[src/rtl/seq_det_pkg.sv]
// rtl/seq_det_pkg.sv - shared types, defaults and saturating increment for the event monitor
package seq_det_pkg;

  typedef enum logic {
    IDLE = 1'b0,
    RUN  = 1'b1
  } state_t;

  localparam int DEF_WIN_W = 8;
  localparam int DEF_CNT_W = 4;

  // Adds inc to value but holds at the all-ones value of the given width.
  function automatic logic [31:0] sat_inc(input logic [31:0] value, input logic inc,
                                          input int width);
    logic [31:0] max_val;
    max_val = (width >= 32) ? 32'hFFFF_FFFF : ((32'd1 << width) - 32'd1);
    if (inc && (value != max_val)) begin
      return value + 32'd1;
    end
    return value;
  endfunction

endpackage

[src/rtl/seq_det_event_monitor_sat_counter.sv]
// rtl/seq_det_event_monitor_sat_counter.sv - saturating event counter with synchronous clear
module sat_counter
  import seq_det_pkg::*;
#(
  parameter int W = DEF_CNT_W
) (
  input  logic         clk,
  input  logic         rst,
  input  logic         i_clr,
  input  logic         i_inc,
  output logic [W-1:0] o_value
);

  logic [W-1:0] r_value;

  // Clear has priority over increment; increment never wraps past all-ones.
  always_ff @(posedge clk) begin
    if (rst || i_clr) begin
      r_value <= '0;
    end else begin
      r_value <= W'(sat_inc(32'(r_value), i_inc, W));
    end
  end

  assign o_value = r_value;

endmodule

[src/rtl/seq_det_event_monitor.sv]
// rtl/seq_det_event_monitor.sv - windowed match-pulse counter with held result and overrun flag
module seq_det_event_monitor
  import seq_det_pkg::*;
#(
  parameter int WIN_W = DEF_WIN_W,
  parameter int CNT_W = DEF_CNT_W
) (
  input  logic             clk,
  input  logic             rst,
  input  logic             i_det_pulse,
  input  logic             i_start,
  input  logic             i_stop,
  input  logic             i_cont,
  input  logic [WIN_W-1:0] i_win_len,
  input  logic [CNT_W-1:0] i_thresh,
  input  logic             i_rd_ack,
  output logic             o_busy,
  output logic             o_res_valid,
  output logic [CNT_W-1:0] o_res_count,
  output logic             o_alarm,
  output logic             o_overrun
);

  state_t             r_state;
  state_t             w_state_next;
  logic [WIN_W-1:0]   r_remaining;
  logic [WIN_W-1:0]   r_win_len_l;
  logic [CNT_W-1:0]   r_thresh_l;
  logic               r_cont_l;
  logic               r_res_valid;
  logic [CNT_W-1:0]   r_res_count;
  logic               r_alarm;
  logic               r_overrun;

  logic [CNT_W-1:0]   w_acc;
  logic [CNT_W-1:0]   w_acc_next;
  logic               w_accept;
  logic               w_run;
  logic               w_win_end;
  logic               w_ovr_evt;
  logic               w_acc_clr;

  assign w_run      = (r_state == RUN);
  assign w_accept   = (r_state == IDLE) && i_start && (i_win_len != '0);
  // A stop on the final window edge aborts the window instead of ending it.
  assign w_win_end  = w_run && !i_stop && (r_remaining == WIN_W'(1));
  assign w_ovr_evt  = w_win_end && r_res_valid && !i_rd_ack;
  assign w_acc_next = CNT_W'(sat_inc(32'(w_acc), i_det_pulse, CNT_W));
  // Accumulator sits at zero while idle, so an accepted start begins from zero.
  assign w_acc_clr  = !w_run || i_stop || w_win_end;

  sat_counter #(.W(CNT_W)) u_acc (
    .clk     (clk),
    .rst     (rst),
    .i_clr   (w_acc_clr),
    .i_inc   (i_det_pulse),
    .o_value (w_acc)
  );

  // State register.
  always_ff @(posedge clk) begin
    if (rst) begin
      r_state <= IDLE;
    end else begin
      r_state <= w_state_next;
    end
  end

  // Next-state: enter RUN on an accepted start, leave on stop or a one-shot window end.
  always_comb begin
    w_state_next = r_state;
    case (r_state)
      IDLE: if (w_accept) w_state_next = RUN;
      RUN: begin
        if (i_stop) begin
          w_state_next = IDLE;
        end else if (w_win_end && !r_cont_l) begin
          w_state_next = IDLE;
        end
      end
      default: w_state_next = IDLE;
    endcase
  end

  // Window configuration latch and down-counter; continuous mode reloads with no gap.
  always_ff @(posedge clk) begin
    if (rst) begin
      r_remaining <= '0;
      r_win_len_l <= '0;
      r_thresh_l  <= '0;
      r_cont_l    <= 1'b0;
    end else if (w_accept) begin
      r_remaining <= i_win_len;
      r_win_len_l <= i_win_len;
      r_thresh_l  <= i_thresh;
      r_cont_l    <= i_cont;
    end else if (w_run && !i_stop) begin
      r_remaining <= w_win_end ? r_win_len_l : r_remaining - WIN_W'(1);
    end
  end

  // Held result, read handshake and sticky overrun.
  always_ff @(posedge clk) begin
    if (rst) begin
      r_res_valid <= 1'b0;
      r_res_count <= '0;
      r_alarm     <= 1'b0;
      r_overrun   <= 1'b0;
    end else begin
      if (w_win_end) begin
        r_res_count <= w_acc_next;
        r_alarm     <= (w_acc_next >= r_thresh_l);
        r_res_valid <= 1'b1;
      end else if (i_rd_ack && r_res_valid) begin
        r_res_valid <= 1'b0;
      end
      if (w_ovr_evt) begin
        r_overrun <= 1'b1;
      end else if (i_rd_ack) begin
        r_overrun <= 1'b0;
      end
    end
  end

  assign o_busy      = w_run;
  assign o_res_valid = r_res_valid;
  assign o_res_count = r_res_count;
  assign o_alarm     = r_alarm;
  assign o_overrun   = r_overrun;

endmodule
[config.mk]
export PLATFORM = ihp-sg13g2
export DESIGN_NAME = seq_det_event_monitor
export DESIGN_NICKNAME = d
export VERILOG_FILES = /design/src/rtl/seq_det_pkg.sv /design/src/rtl/seq_det_event_monitor_sat_counter.sv /design/src/rtl/seq_det_event_monitor.sv
export SDC_FILE = /design/constraint.sdc
export NUM_CORES = 1
export LEC_CHECK = 0
export BUFFER_PORTS_ARGS = -buffer_cell sg13g2_buf_4
export CAP_MARGIN = 20
export CORE_UTILIZATION = 53
export CTS_BUF_LIST = sg13g2_buf_8
export CTS_CLUSTER_SIZE = 5
export DETAILED_ROUTE_END_ITERATION = 7
export PLACE_DENSITY = 0.81
export RECOVER_POWER = 25
export SLEW_MARGIN = 30
export SYNTH_ARGS = -nofsm -noshare
export SYNTH_HDL_FRONTEND = slang
export SYNTH_HIERARCHICAL = 1
export SYNTH_SLANG_ARGS = --single-unit
export TNS_END_PERCENT = 1
[constraint.sdc]
create_clock -name clk -period 1.2 [get_ports clk]
set_clock_uncertainty 0.1 [all_clocks]
set_input_delay 0.18 -clock clk [delete_from_list [all_inputs] [get_ports clk]]
set_output_delay 0.18 -clock clk [all_outputs]
set_load 0.03 [all_outputs]
==> results.cfg, run 1 <==
[timing]
min_period_ps = 1150
worstMarginPinSlew_ps = 176.2
slew_headroom = 0.9297
rsz0062_at_grt = true
hold_viol_final = 0
final_max_slew_viol_count = 0
max_freq_ghz = 0.8695
finalCritPeriodShare = 0.9584
finalSetupViolations = 0
drv_fanout = 0
setup-tns-final_ps = 0

[status]
status = completed

[drt]
drt_pass1_iterations = 4
wl_um = 5720
ant_nets = 0
wl_metal3_um = 2281
via_count = 1650
vias_per_cell = 5.556
drcViolationCount = 0
wl_metal4_um = 124
top_layer_used = Metal4
drt_iter0_drc = 120
drt-metal2-wl_um = 3314
detail_route.wl_per_cell_um = 19.26

[setup_path]
reg2reg_slack_ps = 50
critPathLaunchType = flip-flop
worst_setup_path_end_kind = flip-flop
crit_fanout = 4
critPathRequiredTime_ps = 1150
critPathArrivalTime_ps = 1100
crit_type = flip-flop to flip-flop

[clock_tree]
cts_tree = built
cts_buffers = 9
clockRootBuffer = buf_8
h-tree-depth = 3
clock-sinks = 33
clock_path_buffers = 2
clkLatencyLatePin_ps = 170
path_clk_slew_ps = 30

[global_routing]
grt_pass1_vias = 1667
grt_max_degree = 9
antenna_found_initial = 0
grt-ovfl-total = 0
grt_usage = 0.06917
grt_pass1_wl_um = 9648

[power_and_ir_drop]
power.leakage_nw = 122.8
intPower_mw = 2.241
finalPower_mw = 2.717
p_clk_frac = 0.328
pwr-share-comb = 0.093
power_frac_seq = 0.579
ir_drop_v = 0.004558
switchingPower_mw = 0.4763
p_sw_frac = 0.1753
power_density_nw_per_um2 = 647.1

[synth]
synth_mux_area_frac = 0.03404
syn_avg_cell_area_um2 = 16.16
yosysWarnings = 4
ys_seq_area_frac = 0.5055
synth_compound_area_frac = 0.1411
synth_comb_area_leader = simple AND/OR/NAND/NOR gates
synth_cell_types = 28
synth-simple-area-share = 0.2751
ys_seq_elements = 33
synth_xor_area_frac = 0.004538
synth_area_um2 = 3199
synth_cells = 198

[cells_and_area]
fill_cells = 290
final_cell_area_um2 = 4199
drive_gt1_frac = 0.1246
insertedDiodeCount = 0
final_cells = 297
synthToLayoutAreaGrowth_pct = 31.25
final_cell_mix = buf_1, dfrbpq_1, tiehi
final_common_cell = buf_1
final_nets = 311

[placement]
dp_hpwl_um = 4552
gp_congestion = 0.4925
numPortBuffers = 26
dp.cells = 279
place_area_um2 = 3988

[die]
placementRows = 20
dieWidth_um = 112.7
die_h_um = 112.7
ioPinCount = 27
core_um2 = 5842
die_area_um2 = 12700
tapCellCount = 0
start_util = 0.5475

[worst_hold_path]
hold_path_class = input port to flip-flop

[flow_run]
maxCapViolCount = 0
-- routing by layer --
metal | vias to the layer above | track usage
Metal1 | 901 | -
Metal2 | 717 | 0.1875
Metal3 | 32 | 0.1001
Metal4 | 0 | 0
Metal5 | - | 0
-- power groups by stage --
stage	Combinational (mW)	Clock [mW]	Sequential, mW
after floorplan	0.145	0	1.59
after detailed placement	0.246	0	1.59
after global routing	0.281	0.965	1.58
after CTS	0.248	0.911	1.57
after global placement	0.242	0	1.59
final	0.253	0.890	1.57
-- synthesized netlist by cell type --
master | count | area [µm²]
mux2_1 | 6 | 108.9
and2_1 | 2 | 18.14
xnor2_1 | 1 | 14.52
and3_1 | 3 | 38.10
or3_1 | 1 | 12.70
and4_1 | 1 | 14.52
or4_1 | 3 | 43.55
o21ai_1 | 10 | 90.72
nor3_2 | 1 | 16.33
nor4_2 | 2 | 43.55
nor4_1 | 3 | 32.66
a21oi_1 | 25 | 226.8
a22oi_1 | 11 | 119.3
buf_1 | 7 | 50.80
nand3_1 | 17 | 154.2
tiehi | 2 | 14.52
nor2_1 | 12 | 87.09
nand2_1 | 14 | 101.6
nand4_1 | 4 | 43.55
inv_1 | 8 | 43.55
buf_2 | 2 | 18.14
nand3b_1 | 3 | 38.10
nor2b_1 | 10 | 90.72
dfrbpq_1 | 33 | 1617
nor3_1 | 5 | 45.36
a221oi_1 | 1 | 14.52
or2_1 | 2 | 18.14
nand2b_1 | 9 | 81.65
-- final timing paths --
check	startpoint	to	cells after the start
max reg2reg	r_remaining[4]	o_alarm	6
min	i_rd_ack	o_overrun	2
max	r_remaining[4]	o_alarm	6
min reg2reg	o_overrun	o_overrun	2
-- kinds of logic (layout without fill, tap and decap cells) --
group / Yosys count / count (layout)
xor+xnor: 1 / 1
flops: 33 / 33
buf+inv: 17 / 85
mux: 6 / 6
simple gates: 92 / 92
other cells: 2 / 33
compound gates: 47 / 47
-- critical path, cell delays in order (launching register included) --
cell,delay [ps]
dfrbpq_1,200
nor4_2,150
buf_2,120
and4_1,220
o21ai_1,70
a21oi_1,90
a21oi_1,80
-- flip-flops by register name (all words and copies together) (netlist names) --
signal	count
o_overrun	1
o_busy	1
o_alarm	1
r_thresh_l	4
u_acc/o_value	4
r_win_len_l	8
r_remaining	8
o_res_valid	1
r_cont_l	1
o_res_count	4
-- repair_timing --
item                       4_1_cts  5_1_grt
setup endpoints to repair        0        7
resized for setup                0        1
setup buffers                    0        2
hold buffers                     0        0
hold endpoints to repair         0        0
-- metrics by stage --
stage / utilization / hold WS [ps] / setup slack [ps]
5_1_grt: 0.7186 / 24.09 / -15.26
3_5_place_dp: 0.6826 / 185.0 / -34.09
4_1_cts: 0.7255 / 34.28 / 10.29
3_3_place_gp: 0.6826 / 182.9 / -11.66
6_report: 0.7186 / 43.40 / 49.91
2_1_floorplan: - / 137.7 / 21.25
-- final cells by class --
type                            instances  area [µm²]  area share
Timing Repair Buffer                   61       589.7      0.1404
Multi-Input combinational cell        146        1459      0.3475
Clock inverter                          7       38.10    0.009075
Inverter                                8       43.55     0.01037
Clock buffer                            9       212.3     0.05056
Tie cell                               33       239.5     0.05704
Sequential cell                        33        1617      0.3850
Note: power is estimated with default switching activity, not from simulation.
==> run 2: changes to the inputs <==
- CORE_MARGIN: unset -> 20
==> run 2 against run 1 <==
Compared with the run above:
- hold slack better by 6.9 ps
- non-clock buffer count up 6
- highest routed layer unchanged
- total power grew 1.0%
- critical path depth unchanged
- largest cell class unchanged
- cell area grew 1.6%
- combinational power up 5%
- via count is 4.6% higher
- register-to-register slack lost 30 ps
- worst setup slack worse by 27 ps
- sequential power about the same
- largest power group unchanged
- cell count increased by 2.0%
- fmax is 2.3% lower
==> results.cfg, run 2 (same netlist as run 1, synthesis figures left out) <==
[status]
status = completed

[drt]
drcViolationCount = 0
detail_route.wl_per_cell_um = 20.66
vias_per_cell = 5.696
drt_iter0_drc = 93
via_count = 1726
ant_nets = 0
drt_pass1_iterations = 4
wl_um = 6260

[timing]
max_freq_ghz = 0.8496
whs_ps = 50.32
rsz0062_at_grt = true
final_max_slew_viol_count = 0
finalCritPeriodShare = 0.9809
finalSetupViolations = 0
slew_headroom = 0.9209
worstMarginPinSlew_ps = 198.4
hold_viol_final = 0
drv_fanout = 0
min_period_ps = 1177

[setup_path]
worst_path_max_delay_cell = nor4_2
crit_fanout = 3
critPathLaunchType = flip-flop
max_stage_delay_ps = 210
critPathArrivalTime_ps = 1120
r2r-start = r_remaining[1]
worst_setup_path_end_kind = flip-flop
r2r_end = r_remaining[3]
cp-startpoint = r_remaining[1]
crit_chain = nor4_2 -> buf_2 -> and3_1 -> nand3_1 -> nand4_1 -> nor2b_1
critPathRequiredTime_ps = 1140
reg2reg_slack_ps = 20
crit_type = flip-flop to flip-flop
reg2regPathDepth = 6

[die]
placementRows = 19
start_util = 0.5763
ioPinCount = 27
die_area_um2 = 13850
die_h_um = 117.7
dieWidth_um = 117.7
core_um2 = 5550
tapCellCount = 0

[cells_and_area]
insertedDiodeCount = 0
final_cell_mix = buf_1, tiehi, dfrbpq_1
synthToLayoutAreaGrowth_pct = 33.30
final_common_cell = buf_1
utilization = 0.7682
largest_registers = r_remaining: 8 flops, r_win_len_l: 8 flops
final_nets = 317
final_cells = 303
drive_gt1_frac = 0.1551

[global_routing]
grtUsagemetal2 = 0.1791
grt_usage = 0.06621
use_metal4 = 0.001027
grt_pass1_wl_um = 10260
grt_pass1_vias = 1754
grt.busiest_layer = Metal2
use_metal3 = 0.09562
antenna_found_initial = 0
grt-ovfl-total = 0
grt_max_degree = 9

[power_and_ir_drop]
finalPower_mw = 2.745
p_sw_frac = 0.1808
ir_drop_v = 0.007280
power.leakage_nw = 106.2
power_density_nw_per_um2 = 643.7
pwr-share-comb = 0.097
intPower_mw = 2.248
p_clk_frac = 0.328
switchingPower_mw = 0.4963
power_frac_seq = 0.575

[placement]
gp_congestion = 0.4858
numPortBuffers = 26
dp.cells = 282
dp_hpwl_um = 4669

[worst_hold_path]
whs_endpoint = o_overrun
hold_path_class = input port to flip-flop
min_from = i_rd_ack
whs_path_depth = 2

[clock_tree]
cts_buffers = 9
cts_tree = built
clockRootBuffer = buf_8
clock_path_buffers = 2
path_clk_slew_ps = 30
clock-sinks = 33
hold_buffers = 0
h-tree-depth = 3
clkLatencyLatePin_ps = 170

[flow_run]
maxCapViolCount = 0
run 2: changes by cell type in the layout (fill, tap and decap cells not counted), sizes merged:
cell / previous run / this run
buf: 70 / 76
run 2: how the worst max path moves through the flow:
stage / to / slack (ps) / cells past startpoint
final: r_remaining[3] / 20 / 6
after global routing: o_alarm / -40 / 6
after CTS: r_remaining[3] / -3 / 6
after detailed placement: r_remaining[3] / -80 / 7
after global placement: r_remaining[2] / -20 / 7
after floorplan: r_remaining[3] / 20 / 6
run 2: final cells by class:
type / instances / area, µm²
clock buffers: 9 / 212.3
clock inverters: 7 / 38.10
fillers: 246 / 1286
inverters: 8 / 43.55
multi-input cells: 146 / 1475
flip-flops and latches: 33 / 1622
tie cells: 33 / 239.5
repair buffers: 67 / 633.2
run 2: timing repair:
item / CTS / global route
pin swaps: 1 / 8
endpoints found under the setup margin: 8 / 13
gates resized for setup: 4 / 6
setup buffers: 3 / 2
run 2: routing by layer:
metal	wire length (µm)	up-vias
Metal1	-	915
Metal2	3458	764
Metal3	2563	47
Metal4	238	0
Metal5	0	-
run 2: critical path: cells and delay by family (launching register included):
kind | cells | cell delay (ps)
DFF | 1 | 180
buffers and inverters | 1 | 150
and+or+nand+nor | 5 | 620
run 2: through the flow:
stage / area, µm² / TNS (ps) / setup slack (ps)
3_5_place_dp: 4004 / -392.6 / -78.89
6_report: 4264 / 0 / 22.95
3_3_place_gp: 4004 / -86.02 / -15.27
4_1_cts: 4287 / -2.827 / -2.827
5_1_grt: 4264 / -104.2 / -41.68
2_1_floorplan: 3424 / 0 / 21.25
run 2: power by group through the flow:
stage	logic, mW	registers, mW	clock network (mW)
after global placement	0.243	1.59	0
after global routing	0.291	1.58	0.957
final	0.266	1.58	0.900
after floorplan	0.145	1.59	0
after detailed placement	0.248	1.59	0
after CTS	0.259	1.58	0.918
